[src/rtl/pb_op_sequencer.sv]
// Push-button operand sequencer: debounced step/cancel buttons load operands and an opcode
// from the switches, then launch the execution unit and wait for done (optional timeout).
module pb_op_sequencer #(
  parameter int  DATA_W          = 3,
  parameter int  NUM_OPERANDS    = 2,
  parameter int  DEBOUNCE_CYCLES = 4,
  parameter int  TIMEOUT_CYCLES  = 0,
  localparam int STEP_W          = $clog2(NUM_OPERANDS + 5)
) (
  input  logic                           clk,
  input  logic                           reset,
  input  logic                           push_button,
  input  logic                           cancel_button,
  input  logic [DATA_W-1:0]              switches,
  input  logic                           done,
  output logic [NUM_OPERANDS*DATA_W-1:0] operands_out,
  output logic [DATA_W-1:0]              op_out,
  output logic                           start_op,
  output logic                           leds_clear,
  output logic                           busy,
  output logic                           result_valid,
  output logic                           error,
  output logic [STEP_W-1:0]              step
);

  localparam int CNT_W = (DEBOUNCE_CYCLES > 1) ? $clog2(DEBOUNCE_CYCLES) : 1;
  localparam int IDX_W = (NUM_OPERANDS > 1) ? $clog2(NUM_OPERANDS) : 1;
  localparam int TO_W  = (TIMEOUT_CYCLES > 1) ? $clog2(TIMEOUT_CYCLES) : 1;

  typedef enum logic [2:0] {
    S_IDLE,
    S_LOAD,
    S_LOAD_OP,
    S_ARMED,
    S_WAIT,
    S_SHOW
  } state_t;

  // Bit 0 is the step button, bit 1 the cancel button.
  logic [1:0] w_raw;
  logic [1:0] w_evt;

  assign w_raw = {cancel_button, push_button};

  for (genvar b = 0; b < 2; b++) begin : g_btn
    logic             r_sync1;
    logic             r_sync2;
    logic             r_filt;
    logic             r_filt_d;
    logic             r_evt;
    logic [CNT_W-1:0] r_cnt;

    // NOTE: sequential state uses <= so every flop samples the pre-edge values of the others.
    always_ff @(posedge clk or posedge reset) begin
      if (reset) begin
        r_sync1  <= 1'b0;
        r_sync2  <= 1'b0;
        r_filt   <= 1'b0;
        r_filt_d <= 1'b0;
        r_evt    <= 1'b0;
        r_cnt    <= '0;
      end else begin
        r_sync1  <= w_raw[b];
        r_sync2  <= r_sync1;
        r_filt_d <= r_filt;
        r_evt    <= r_filt & ~r_filt_d;
        // Any sample agreeing with the filtered level restarts the stability count.
        if (r_sync2 == r_filt) begin
          r_cnt <= '0;
        end else if (r_cnt == CNT_W'(DEBOUNCE_CYCLES - 1)) begin
          r_filt <= r_sync2;
          r_cnt  <= '0;
        end else begin
          r_cnt <= r_cnt + CNT_W'(1);
        end
      end
    end

    assign w_evt[b] = r_evt;
  end

  logic w_press;
  logic w_cancel;
  logic w_timeout;

  assign w_press  = w_evt[0];
  assign w_cancel = w_evt[1];

  state_t                               r_state, w_state_nxt;
  logic [IDX_W-1:0]                     r_idx, w_idx_nxt;
  logic [NUM_OPERANDS-1:0][DATA_W-1:0]  r_operands, w_operands_nxt;
  logic [DATA_W-1:0]                    r_op, w_op_nxt;
  logic                                 r_start, w_start_nxt;
  logic                                 r_clr, w_clr_nxt;
  logic                                 r_err, w_err_nxt;
  logic [TO_W-1:0]                      r_to_cnt, w_to_cnt_nxt;
  logic                                 w_abort;

  assign w_timeout = (TIMEOUT_CYCLES > 0) && (r_to_cnt == TO_W'(TIMEOUT_CYCLES - 1));

  always_comb begin
    // NOTE: every next value defaults to "hold" first, so no branch can leave one unassigned.
    w_state_nxt    = r_state;
    w_idx_nxt      = r_idx;
    w_operands_nxt = r_operands;
    w_op_nxt       = r_op;
    w_start_nxt    = 1'b0;
    w_clr_nxt      = r_clr;
    w_err_nxt      = r_err;
    w_to_cnt_nxt   = r_to_cnt;
    w_abort        = 1'b0;

    case (r_state)
      S_IDLE: begin
        if (w_cancel) begin
          w_abort = 1'b1;
        end else if (w_press) begin
          w_operands_nxt = '0;
          w_op_nxt       = '0;
          w_clr_nxt      = 1'b1;
          w_err_nxt      = 1'b0;
          w_idx_nxt      = '0;
          w_state_nxt    = S_LOAD;
        end
      end
      S_LOAD: begin
        if (w_cancel) begin
          w_abort = 1'b1;
        end else if (w_press) begin
          w_operands_nxt[r_idx] = switches;
          w_clr_nxt             = 1'b0;
          if (r_idx == IDX_W'(NUM_OPERANDS - 1)) begin
            w_state_nxt = S_LOAD_OP;
          end else begin
            w_idx_nxt = r_idx + IDX_W'(1);
          end
        end
      end
      S_LOAD_OP: begin
        if (w_cancel) begin
          w_abort = 1'b1;
        end else if (w_press) begin
          w_op_nxt    = switches;
          w_state_nxt = S_ARMED;
        end
      end
      S_ARMED: begin
        if (w_cancel) begin
          w_abort = 1'b1;
        end else if (w_press) begin
          w_start_nxt  = 1'b1;
          w_to_cnt_nxt = '0;
          w_state_nxt  = S_WAIT;
        end
      end
      S_WAIT: begin
        // Buttons are ignored here; done takes priority over an expiring timeout.
        if (done) begin
          w_err_nxt   = 1'b0;
          w_state_nxt = S_SHOW;
        end else if (w_timeout) begin
          w_err_nxt   = 1'b1;
          w_state_nxt = S_SHOW;
        end else begin
          w_to_cnt_nxt = r_to_cnt + TO_W'(1);
        end
      end
      S_SHOW: begin
        if (w_press || w_cancel) begin
          w_abort = 1'b1;
        end
      end
      default: begin
        w_abort = 1'b1;
      end
    endcase

    if (w_abort) begin
      w_state_nxt    = S_IDLE;
      w_idx_nxt      = '0;
      w_operands_nxt = '0;
      w_op_nxt       = '0;
      w_clr_nxt      = 1'b1;
      w_err_nxt      = 1'b0;
    end
  end

  // NOTE: operand/opcode storage is reset because it drives visible outputs from power-up.
  always_ff @(posedge clk or posedge reset) begin
    if (reset) begin
      r_state    <= S_IDLE;
      r_idx      <= '0;
      r_operands <= '0;
      r_op       <= '0;
      r_start    <= 1'b0;
      r_clr      <= 1'b1;
      r_err      <= 1'b0;
      r_to_cnt   <= '0;
    end else begin
      r_state    <= w_state_nxt;
      r_idx      <= w_idx_nxt;
      r_operands <= w_operands_nxt;
      r_op       <= w_op_nxt;
      r_start    <= w_start_nxt;
      r_clr      <= w_clr_nxt;
      r_err      <= w_err_nxt;
      r_to_cnt   <= w_to_cnt_nxt;
    end
  end

  always_comb begin
    step = '0;
    case (r_state)
      S_IDLE:    step = '0;
      S_LOAD:    step = STEP_W'(1) + STEP_W'(r_idx);
      S_LOAD_OP: step = STEP_W'(NUM_OPERANDS + 1);
      S_ARMED:   step = STEP_W'(NUM_OPERANDS + 2);
      S_WAIT:    step = STEP_W'(NUM_OPERANDS + 3);
      S_SHOW:    step = STEP_W'(NUM_OPERANDS + 4);
      default:   step = '0;
    endcase
  end

  assign operands_out = r_operands;
  assign op_out       = r_op;
  assign start_op     = r_start;
  assign leds_clear   = r_clr;
  assign error        = r_err;
  assign busy         = (r_state == S_WAIT);
  assign result_valid = (r_state == S_SHOW);

endmodule

[config.mk]
export PLATFORM = asap7
export DESIGN_NAME = pb_op_sequencer
export DESIGN_NICKNAME = d
export VERILOG_FILES = /design/src/rtl/pb_op_sequencer.sv
export SDC_FILE = /design/constraint.sdc
export NUM_CORES = 1
export LEC_CHECK = 0
export BUFFER_PORTS_ARGS = -buffer_cell BUFx2_ASAP7_75t_R
export CORE_UTILIZATION = 50
export CORNER = TC
export DETAILED_ROUTE_END_ITERATION = 10
export PLACE_DENSITY_LB_ADDON = 0.05
export SYNTH_ARGS = -nofsm -noshare
export SYNTH_HDL_FRONTEND = slang
export SYNTH_SLANG_ARGS = --single-unit
[constraint.sdc]
# times in ps, capacitances in fF
create_clock -name clk -period 270 [get_ports clk]
set_input_delay 27 -clock clk [delete_from_list [all_inputs] [get_ports clk]]
set_output_delay 27 -clock clk [all_outputs]
set_load 0.5 [all_outputs]
* After elaboration in Yosys (flattened, before gate mapping) *
Cells that the tools add are included.

storage, ports and cells
  bits in registers = 30
  input bits = 8
  output and inout bits = 17
  word-level logic and storage cells = 117

cells by class
  add/sub/neg operators = 4
  order comparisons = 2
  equality and inequality tests = 19
  multiplexer cells = 52
  bitwise gates (word level) = 6
  reductions and logical operators = 14

operator list
  cell                 count
  $mux 3               17
  $mux 6               5
  $pmux 3 s5           2
  $ne 3x3->1 const B   9
  $mux 1               16
  $pmux 6 s2           1
  $reduce_and 11->1    1
  $reduce_and 5->1     2
  $reduce_bool 3->1    3
  $mux 2               4
  $bwmux 6             1
  $eq 3x2->1 const B   2
  $eq 3x3->1 const B   2
  $pmux 1 s2           3
  $pmux 3 s2           1
  $reduce_bool 6->1    1
  $add 2x1->2 const B  2
  $eq 2x2->1 const B   2
  $not 1->1            4
  $reduce_and 2->1     2
  $reduce_and 4->1     1
  $reduce_or 4->1      1
  $demux 3 s1          1
  $eq 3x1->1 const B   1
  other kinds (11)     13

* Logic depth before layout (Yosys ltp) *
Gate-level depths: netlist of the first run.

  depth after elaboration = 9
  depth in mapped cells = 6
  gate-level depth less buffers = 4

* Worst setup path after synthesis of the first run *
OpenSTA, ideal clock, no wires.

  kind = register -> register
  start point = reg r_state[2]
  end point = reg r_operands (netlist bit operands_out[3])
  arrival time = 205.4 ps
  required time = 251.2 ps
  slack = 45.8 ps
  cell stages (with the launch flop) = 7
  buffers on the path = 2
  clock period less this slack = 224.2 ps
  path through = DFFASRHQNx1 -> BUFx12f -> AND2x4 -> BUFx12f -> AND5x1 -> AO221x1 -> OA21x2

between the ends
  word-level cells in the longest chain between the ends = 5

ends and longest elaborated chain
  what                                                              RTL line  text
  start: declaration                                                89        state_t r_state, w_state_nxt;
  start signal: assignment                                          200       r_state <= w_state_nxt;
  $eq 3x2->1, or another cell as far along                          113       case (r_state)
  $reduce_or 4->1 (no source line)                                  n/a
  $pmux 1 s3                                                        113
  $ne 3x3->1 (no source line) or $reduce_bool 3->1 (tied branches)  n/a
  $reduce_and 5->1 (no source line)                                 n/a
  end signal: assignment                                            202       r_operands <= w_operands_nxt;
  end: declaration                                                  91        logic [NUM_OPERANDS-1:0][DATA_W-1:0] r_operands, w_operands_nxt;

Several ways; a longest one is shown, not always the timed one.
A chain may end at the register's enable or synchronous reset.

* Final worst setup path of the first run *
  start point = reg r_state[0]
  end point = out step[1]

between the ends
  word-level cells in the longest chain between the ends = 2

ends and longest elaborated chain
  what                                      RTL line  text
  $eq 3x3->1, or another cell as far along  213       case (r_state)
  $pmux 3 s5 (*)                            213
  end: declaration                          23        output logic [STEP_W-1:0] step

Mark *: on every way between the ends. The rest lies on a longest branch, timed or not.

==> results.json, run 1 <==
{
  "status": "finished, final reports clean",
  "ys_warn_count": 1,
  "synth_compound_area_share_pct": 20.47,
  "cp-end-kind": "output port",
  "via_per_inst": 5.901,
  "synth_flop_cell": "DFFASRHQNx1",
  "fillers": 238,
  "fp.dieW_um": 8.624,
  "critPathKind": "flip-flop to output port",
  "wire_per_inst_um": 1.478,
  "report.final.slew_viol_count": 0,
  "cp.arrival_ps": 234,
  "grt_setup_unrepaired": "yes",
  "fin_worst_skew_ps": 4.428,
  "netlist_area_sq_um": 21.94,
  "cts.path.max_buffers": 2,
  "setup_viol": 0,
  "cts_buffers": 5,
  "wl_m2_um": 129,
  "die_h_um": 8.624,
  "io_buffers": 23,
  "synth_top_area_cell": "DFFASRHQNx1",
  "grt.overflow.total": 0,
  "synthAdderAreaFrac_pct": 0,
  "worst_slew_pin_slew_ps": 111.6,
  "worstPathRequired_ps": 243,
  "cts-root-buf": "BUFx2",
  "hpwl_um": 282.6,
  "rows": 24,
  "slew-limit-headroom_pct": 65.12,
  "path_clk_slew_ps": 32,
  "yosysTopAreaCellShare_pct": 50.10,
  "syn_to_final_growth_pct": 22.39,
  "drt-initial-drc-count": 49,
  "antenna_cells": 0,
  "period_needed_ps": 260.6,
  "netlist_instances": 141,
  "synth-simple-area-share_pct": 15.42,
  "drv_cap": 0,
  "via_count": 1493,
  "synth_xor_area_share_pct": 2.924,
  "ys_top_cells_by_area": "DFFASRHQNx1 (50%), OA21x2 (6.0%), INVx1 (4.2%)",
  "dieArea_sq_um": 74.37,
  "finish.utilization_pct": 62.91,
  "initial_utilization_pct": 51.40,
  "grt_pass1_vias": 1410,
  "cts_tree": "done",
  "clkLatencyLatePin_ps": 51,
  "async_reset_ff_share_pct": 100.0,
  "drc": 0,
  "fmaxAchievable_ghz": 3.838,
  "dr_wl_m4_um": 28,
  "cts_sinks": 29,
  "route.m3.wl_um": 203,
  "avgSynthCellArea_sq_um": 0.1556,
  "hold_viol_final": 0,
  "drt-total-wl_um": 374,
  "fin_crit_sh_pct": 96.50,
  "holdCritPathClass": "primary input to flip-flop",
  "drive_gt1_share_pct": 38.05,
  "core_sq_um": 42.69,
  "grt_use_total_pct": 6.557,
  "ys_types": 30,
  "p_leak_nw": 17.94,
  "cellPowerDensity_nw_per_um2": 22160,
  "synth_commonest_cells": "DFFASRHQNx1 (29), INVx1 (21), OA21x2 (13), AND2x2 (10)",
  "ant_nets": 0,
  "htree_num_levels": 2,
  "synth_comb_area_leader": "compound AO/OA/AOI/OAI gates",
  "first_pass_iters": 4,
  "power.total_mw": 0.5950,
  "routabilityCongestion": 0.4885,
  "final_nets": 212,
  "ys_ff_latch": 29,
  "max-vdd-ir-drop_uv": 3891,
  "grt_pass1_wl_um": 628,
  "grt_max_degree": 27,
  "crit_path_start_kind": "flip-flop",
  "yosysMostFrequentCell": "DFFASRHQNx1",
  "path_max_fanout": 13,
  "yosysSeqAreaShare_pct": 50.10,
  "io_pins": 25
}
==> sequential cells by signal, summed over array words and instances, names as in the netlist <==
| register | flops |
|---|---|
| g_btn.r_evt | 2 |
| g_btn.r_cnt | 4 |
| leds_clear | 1 |
| r_idx | 1 |
| start_op | 1 |
| g_btn.r_sync2 | 2 |
| operands_out | 6 |
| g_btn.r_filt | 2 |
| g_btn.r_filt_d | 2 |
| g_btn.r_sync1 | 2 |
| op_out | 3 |
| r_state | 3 |
==> critical path, stage by stage, from the launching register on <==
cell	delay (ps)
DFFASRHQNx1	64
INVx1	36
OR3x1	46
NAND2x1	16
BUFx2	19
==> layer usage <==
layer | GRT usage (%) | share of wire, % | up-vias
M1 | - | - | 577
M2 | 12.65 | 34 | 812
M3 | 14.09 | 54 | 84
M4 | 2.776 | 7.5 | 20
M5 | 2.338 | 3.2 | 0
M6 | 0 | 0 | 0
M7 | 0 | 0 | -
==> cells in the final DEF (no fill, tap or decap), types with 5 or more instances in the layout <==
cell | netlist | final
TIEHIx1 | 1 | 29
OA21x2 | 13 | 13
INVx1 | 21 | 21
AND2x2 | 10 | 10
AO221x1 | 6 | 6
AO21x1 | 6 | 6
BUFx3 | 5 | 5
DFFASRHQNx1 | 29 | 29
NOR2x1 | 5 | 5
BUFx2 | 1 | 36
==> power breakdown <==
group	total (mW)	internal, mW	switching, mW	leakage, nW
Combinational	0.322	0.175	0.147	12.4
Sequential	0.199	0.173	0.0262	4.86
Clock	0.0742	0.0245	0.0497	0.648
==> stage by stage <==
step	instance area (sq um)	worst slack, ps	hold slack [ps]	setup TNS [ps]	std cells
after floorplan	23.17	45.76	16.62	0	169
after global placement	25.35	42.17	32.56	0	235
after detailed placement	25.35	40.01	32.47	0	235
after CTS	26.74	2.940	4.083	0	253
after global routing	26.86	-2.007	0.5611	-3.315	253
final	26.86	9.447	5.299	0	253
==> area by class of cell <==
type / count / area [sq um] / area share [%]
flip-flops and latches: 29 / 10.99 / 40.93
multi-input cells: 78 / 8.515 / 31.70
repair buffers: 38 / 2.989 / 11.13
well taps: 48 / 1.400 / 5.212
tie cells: 30 / 1.312 / 4.886
inverters: 22 / 1.021 / 3.800
clock buffers: 5 / 0.3645 / 1.357
clock inverters: 3 / 0.2624 / 0.9772
==> path summary, 6_finish.rpt <==
path	startpoint	endpoint	slack, ps	cells past startpoint
max in group asynchronous	reset	op_out[0]	172	4
worst min register to register	g_btn[0].r_sync1	g_btn[0].r_sync2	47	1
worst max register to register	r_state[0]	operands_out[2]	36	4
worst max-delay path	r_state[0]	step[1]	9	4
min in group asynchronous	reset	g_btn[1].r_evt	13	3
worst min-delay path	cancel_button	g_btn[1].r_sync1	5	3
==> repair_timing <==
| item | CTS | global route |
|---|---|---|
| hold endpoints to repair | 15 | 0 |
| resized for setup | 0 | 5 |
| setup endpoints to repair | 1 | 4 |
| setup buffers | 2 | 0 |
| hold buffers | 8 | 0 |
==> cell families after synthesis <==
family,count (synthesis)
compound gates,39
simple gates,35
other cells,2
buf+inv,32
flops,29
xor+xnor,4
Power figures use the tool's default switching activity.
==> inputs of run 2 (changes only) <==
- CORE_ASPECT_RATIO: not set -> 0.7
- CORE_UTILIZATION: 50 -> 55
==> run 2 against run 1 <==
Against the previous run:
- sequential power is essentially flat
- critical endpoint unchanged
- critical path depth is the same
- via count grew 1.1%
- combinational power grew 1%
- non-clock buffer count grew 3
==> results.json, run 2 (synthesis gave the netlist of run 1 again) <==
{
  "cts_sinks": 29,
  "setup_viol": 0,
  "grt_use_total_pct": 7.493,
  "first_pass_iters": 4,
  "grt_pass1_wl_um": 645,
  "io_pins": 25,
  "antenna_cells": 0,
  "drc": 0,
  "grt_setup_unrepaired": "yes",
  "grt.overflow.total": 0,
  "hpwl_um": 278.6,
  "design_area_sq_um": 27.10,
  "period_needed_ps": 264.6,
  "wire_per_inst_um": 1.569,
  "report.final.slew_viol_count": 0,
  "cellPowerDensity_nw_per_um2": 23020,
  "cts_tree": "done",
  "ant_nets": 0,
  "cts_buffers": 5,
  "crit_chain": "BUFx3, OR3x1, NAND2x1, BUFx2",
  "grt_max_degree": 27,
  "die_h_um": 7.284,
  "htree_num_levels": 2,
  "initial_utilization_pct": 56.99,
  "cts-root-buf": "BUFx2",
  "fin_crit_sh_pct": 98.02,
  "worst_slew_pin_slew_ps": 100.0,
  "cp.arrival_ps": 238,
  "fin_worst_skew_ps": 5.163,
  "setup-tns-final_ps": 0,
  "hold_viol_final": 0,
  "grt_pass1_vias": 1467,
  "critPathSlowestCell": "DFFASRHQNx1",
  "dr_wl_m4_um": 42,
  "path_clk_slew_ps": 31,
  "via_per_inst": 6.134,
  "dieArea_sq_um": 69.55,
  "drt-initial-drc-count": 25,
  "finish.utilization_pct": 70.39,
  "cp_num_buf_inv": 2,
  "holdCritPathClass": "primary input to flip-flop",
  "route.m3.wl_um": 186,
  "via_count": 1509,
  "max-vdd-ir-drop_uv": 6017,
  "dr.max_layer_used": "M5",
  "io_buffers": 23,
  "power.total_mw": 0.6240,
  "worstPathRequired_ps": 243,
  "placed_cell_area_sq_um": 25.06,
  "crit_path_start_kind": "flip-flop",
  "final_cells": 246,
  "status": "finished, final reports clean",
  "rows": 19,
  "final_cell_mix": "BUFx2 (35), DFFASRHQNx1 (29), TIEHIx1 (29), INVx1 (20), OA21x2 (13)",
  "largest_reg_flops": 6,
  "clkLatencyLatePin_ps": 51,
  "cp-end-kind": "output port",
  "fillers": 201,
  "wl_m2_um": 141,
  "dp_cells": 225,
  "path_max_fanout": 26,
  "max_stage_delay_ps": 65,
  "slew-limit-headroom_pct": 68.75,
  "drv_cap": 0,
  "crit_family": "flip-flops",
  "drt-total-wl_um": 386,
  "mostFrequentLayoutCell": "BUFx2",
  "fmaxAchievable_ghz": 3.779,
  "syn_to_final_growth_pct": 23.52,
  "fp.dieW_um": 9.549,
  "critPathKind": "flip-flop to output port",
  "drive_gt1_share_pct": 39.42,
  "core_sq_um": 38.51,
  "cts.path.max_buffers": 2,
  "p_leak_nw": 18.95,
  "routabilityCongestion": 0.5216,
  "final_nets": 215
}
## run 2: cell types whose count changed in the layout (fill, tap and decap cells not counted)
cell / change
INVx5: -2
INVx1: -1
INVx3: -1
BUFx3: +4
BUFx2: -1
INVx6: +1
BUFx10: +2
INVx2: +1
## run 2: routing by layer
metal,GRT usage (%),up-vias
M1,-,583
M2,16.32,807
M3,14.41,103
M4,3.365,16
M5,2.937,0
M6,0,0
M7,0,-
## run 2: worst paths after layout
kind / cells past startpoint / slack (ps) / startpoint / end
max in group asynchronous: 4 / 174 / reset / operands_out[0]
worst min-delay path: 3 / 6 / cancel_button / g_btn[1].r_sync1
min in group asynchronous: 3 / 10 / reset / g_btn[0].r_evt
worst max register to register: 6 / 35 / r_state[2] / operands_out[2]
worst min register to register: 1 / 46 / g_btn[1].r_sync1 / g_btn[1].r_sync2
worst max-delay path: 4 / 5 / r_state[1] / step[1]
## run 2: tightest hold or removal path: stages
cell	delay, ps
BUFx2	15
BUFx2	17
BUFx2	17
## run 2: cell type report
type                            count  area [sq um]  share of cell area (%)
Timing Repair Buffer               41         3.266                   12.05
Tap cell                           38         1.108                   4.088
Inverter                           22         1.050                   3.873
Clock inverter                      1       0.08748                  0.3228
Clock buffer                        7        0.7727                   2.851
Tie cell                           30         1.312                   4.841
Multi-Input combinational cell     78         8.515                   31.41
Sequential cell                    29         10.99                   40.56
## run 2: metrics by stage
stage	hold WS, ps	setup slack (ps)
4_1_cts	4.084	0.7791
6_report	5.730	5.356
2_1_floorplan	16.62	45.76
3_3_place_gp	32.47	46.52
3_5_place_dp	32.49	42.53
5_1_grt	2.428	-4.279
## run 2: what timing repair did
item / in CTS / in global routing
setup buffers: 1 / 4
hold buffers: 8 / 0
resized for setup: 1 / 4
setup endpoints to repair: 1 / 3
pin swaps: 0 / 1
endpoints found under the hold margin: 14 / 0
## run 2: power by group
group          internal (mW)  total [mW]  leakage, nW  switching, mW
Sequential             0.173       0.201         4.86         0.0281
Clock                 0.0514      0.0971         1.06         0.0457
Combinational          0.178       0.326         13.0          0.148
Total                  0.402       0.624         18.9          0.222
==> inputs of run 3 (changes only) <==
- ABC_AREA: not set -> 1
==> run 3 against run 2 <==
Against the previous run:
- sequential share of layout area shrank 4.8 points
- combinational power increased by 65%
- core utilization is 6.6 points higher
- register-to-register slack lost 31 ps
- largest cell class unchanged
==> results.json, run 3 <==
{
  "period_needed_ps": 267.4,
  "fmaxAchievable_ghz": 3.739,
  "dieArea_sq_um": 73.39,
  "drt-initial-drc-count": 8,
  "cellPowerDensity_nw_per_um2": 26910,
  "ys_warn_count": 1,
  "grt.overflow.total": 0,
  "setup_viol": 0,
  "ys_top_cells_by_area": "DFFASRHQNx1 (47%), OAI21x1 (8.4%), NAND2x1 (6.7%)",
  "critPathKind": "flip-flop to output port",
  "fp.dieW_um": 9.820,
  "fillers": 208,
  "crit_start": "r_state[2]",
  "cts.path.max_buffers": 2,
  "worst_slew_pin_slew_ps": 107.0,
  "via_count": 1650,
  "p_clk_share_pct": 11.6,
  "routabilityCongestion": 0.5492,
  "p_leak_nw": 23.46,
  "hp-start": "push_button",
  "ys_types": 30,
  "mostFrequentLayoutCell": "BUFx2",
  "drc": 0,
  "place_ws_ps": -7.310,
  "rows": 19,
  "grt_max_degree": 19,
  "die_h_um": 7.474,
  "synth_top_area_cell": "DFFASRHQNx1",
  "report.final.slew_viol_count": 0,
  "drt-total-wl_um": 425,
  "power.switching_mw": 0.3730,
  "multiInputGateArea_sq_um": 10.09,
  "fin_hold_ws_ps": 5.588,
  "worstPathRequired_ps": 243,
  "clkLatencyLatePin_ps": 51,
  "hold_viol_final": 0,
  "netlist_instances": 163,
  "comb_power_share_pct": 64.9,
  "holdPathEnd": "g_btn[0].r_sync1",
  "grt_pass1_wl_um": 686,
  "synth_flop_cell": "DFFASRHQNx1",
  "io_buffers": 23,
  "hpwl_um": 323.7,
  "cts_sinks": 29,
  "largest_reg_flops": 6,
  "grt_pass1_vias": 1504,
  "sw_frac_of_total_pct": 45.14,
  "seq_area_sq_um": 10.99,
  "finish.utilization_pct": 76.97,
  "cp.arrival_ps": 240,
  "initial_utilization_pct": 59.03,
  "setup-tns-final_ps": 0,
  "fin_worst_skew_ps": 4.341,
  "grt_setup_unrepaired": "yes",
  "yosysSeqAreaShare_pct": 46.69,
  "r2r_slack_ps": 4,
  "io_pins": 25,
  "syn_to_final_growth_pct": 30.40,
  "async_reset_ff_share_pct": 100.0,
  "max-vdd-ir-drop_uv": 8991,
  "slew-limit-headroom_pct": 66.55,
  "min_path_cells": 3,
  "seqPwrFrac_pct": 23.5,
  "drive_gt1_share_pct": 38.15,
  "r2r_start": "r_state[2]",
  "cts_buffers": 5,
  "holdCritPathClass": "primary input to flip-flop",
  "cts-root-buf": "BUFx2",
  "grt_use_total_pct": 7.364,
  "fin_crit_sh_pct": 99.04,
  "first_pass_iters": 3,
  "ff2ff_path_depth": 9,
  "ys_ff_latch": 29,
  "path_clk_slew_ps": 30,
  "core_sq_um": 39.89,
  "synth_commonest_cells": "DFFASRHQNx1 (29), INVx1 (29), NAND2x1 (18), OAI21x1 (17), AND2x2 (9)",
  "worst_slack_ps": 2.583,
  "final_nets": 256,
  "crit_path_start_kind": "flip-flop",
  "htree_num_levels": 2,
  "path_max_fanout": 7,
  "final_cell_mix": "BUFx2 (36), INVx1 (29), DFFASRHQNx1 (29), TIEHIx1 (29), BUFx3 (19)",
  "drv_cap": 0,
  "via_per_inst": 5.749,
  "ant_nets": 0,
  "netlist_area_sq_um": 23.55,
  "antenna_cells": 0,
  "avgSynthCellArea_sq_um": 0.1445,
  "r2r-end": "operands_out[5]",
  "wire_per_inst_um": 1.481,
  "yosysTopAreaCellShare_pct": 46.69,
  "p_int_mw": 0.4534,
  "cts_tree": "done",
  "status": "finished, final reports clean",
  "cp-end-kind": "output port"
}
-- run 3: critical path, cell delays in order, from the launching register on --
cell	delay, ps
DFFASRHQNx1	67
BUFx3	32
AND2x4	24
NAND2x2	12
INVx1	8
OR3x1	26
BUFx2	19
-- run 3: repair_timing --
action	CTS	global route
pin swaps	2	4
hold endpoints to repair	19	0
hold buffers	8	0
setup buffers	8	6
endpoints found under the setup margin	9	7
resized for setup	3	2
-- run 3: logic make-up (layout without fill, tap and decap cells) --
| kind of cell | after synthesis | count (layout) | share of synthesized area (%) |
|---|---|---|---|
| flops | 29 | 29 | 46.69 |
| other cells | 2 | 30 | 0.3715 |
| simple gates | 58 | 58 | 25.14 |
| buf+inv | 38 | 96 | 10.34 |
| xor+xnor | 2 | 2 | 1.362 |
| compound gates | 34 | 34 | 16.10 |
-- run 3: final cells by class --
| cell class | instances | share of cell area (%) |
|---|---|---|
| timing repair buffer | 54 | 14.67 |
| multi-input combinational | 94 | 32.86 |
| tie | 30 | 4.274 |
| inverter | 34 | 6.030 |
| clock inverter | 1 | 0.3324 |
| sequential | 29 | 35.80 |
| clock buffer | 7 | 2.422 |
| tap | 38 | 3.609 |
-- run 3: how the worst max path moves through the flow --
stage | endpoint | slack [ps]
4_1_cts | step[0] | 0.3
3_3_place_gp | operands_out[1] | 4
3_5_place_dp | operands_out[3] | -7
5_1_grt | step[0] | -5
6_report | step[0] | 3
2_1_floorplan | operands_out[0] | 16
-- run 3: through the flow --
step           cells  area (sq um)  power [mW]
2_1_floorplan    191         24.77      0.5858
3_3_place_gp     257         27.77      0.6538
3_5_place_dp     257         27.77      0.6616
4_1_cts          281         30.05      0.8025
5_1_grt          287         30.71      0.8550
6_report         287         30.71      0.8264
-- run 3: power groups by stage --
stage	logic [mW]	clock network, mW	registers, mW
after global routing	0.558	0.100	0.197
after CTS	0.511	0.0967	0.194
after detailed placement	0.453	0	0.208
final	0.537	0.0956	0.194
after global placement	0.447	0	0.207
after floorplan	0.385	0	0.201
-- run 3: per-layer routing --
| layer | routed length (um) | global-route usage, % |
|---|---|---|
| M2 | 154 | 16.80 |
| M4 | 50 | 3.616 |
| M6 | 0 | 0 |
| M5 | 17 | 2.586 |
| M3 | 202 | 13.39 |
| M7 | 0 | 0 |
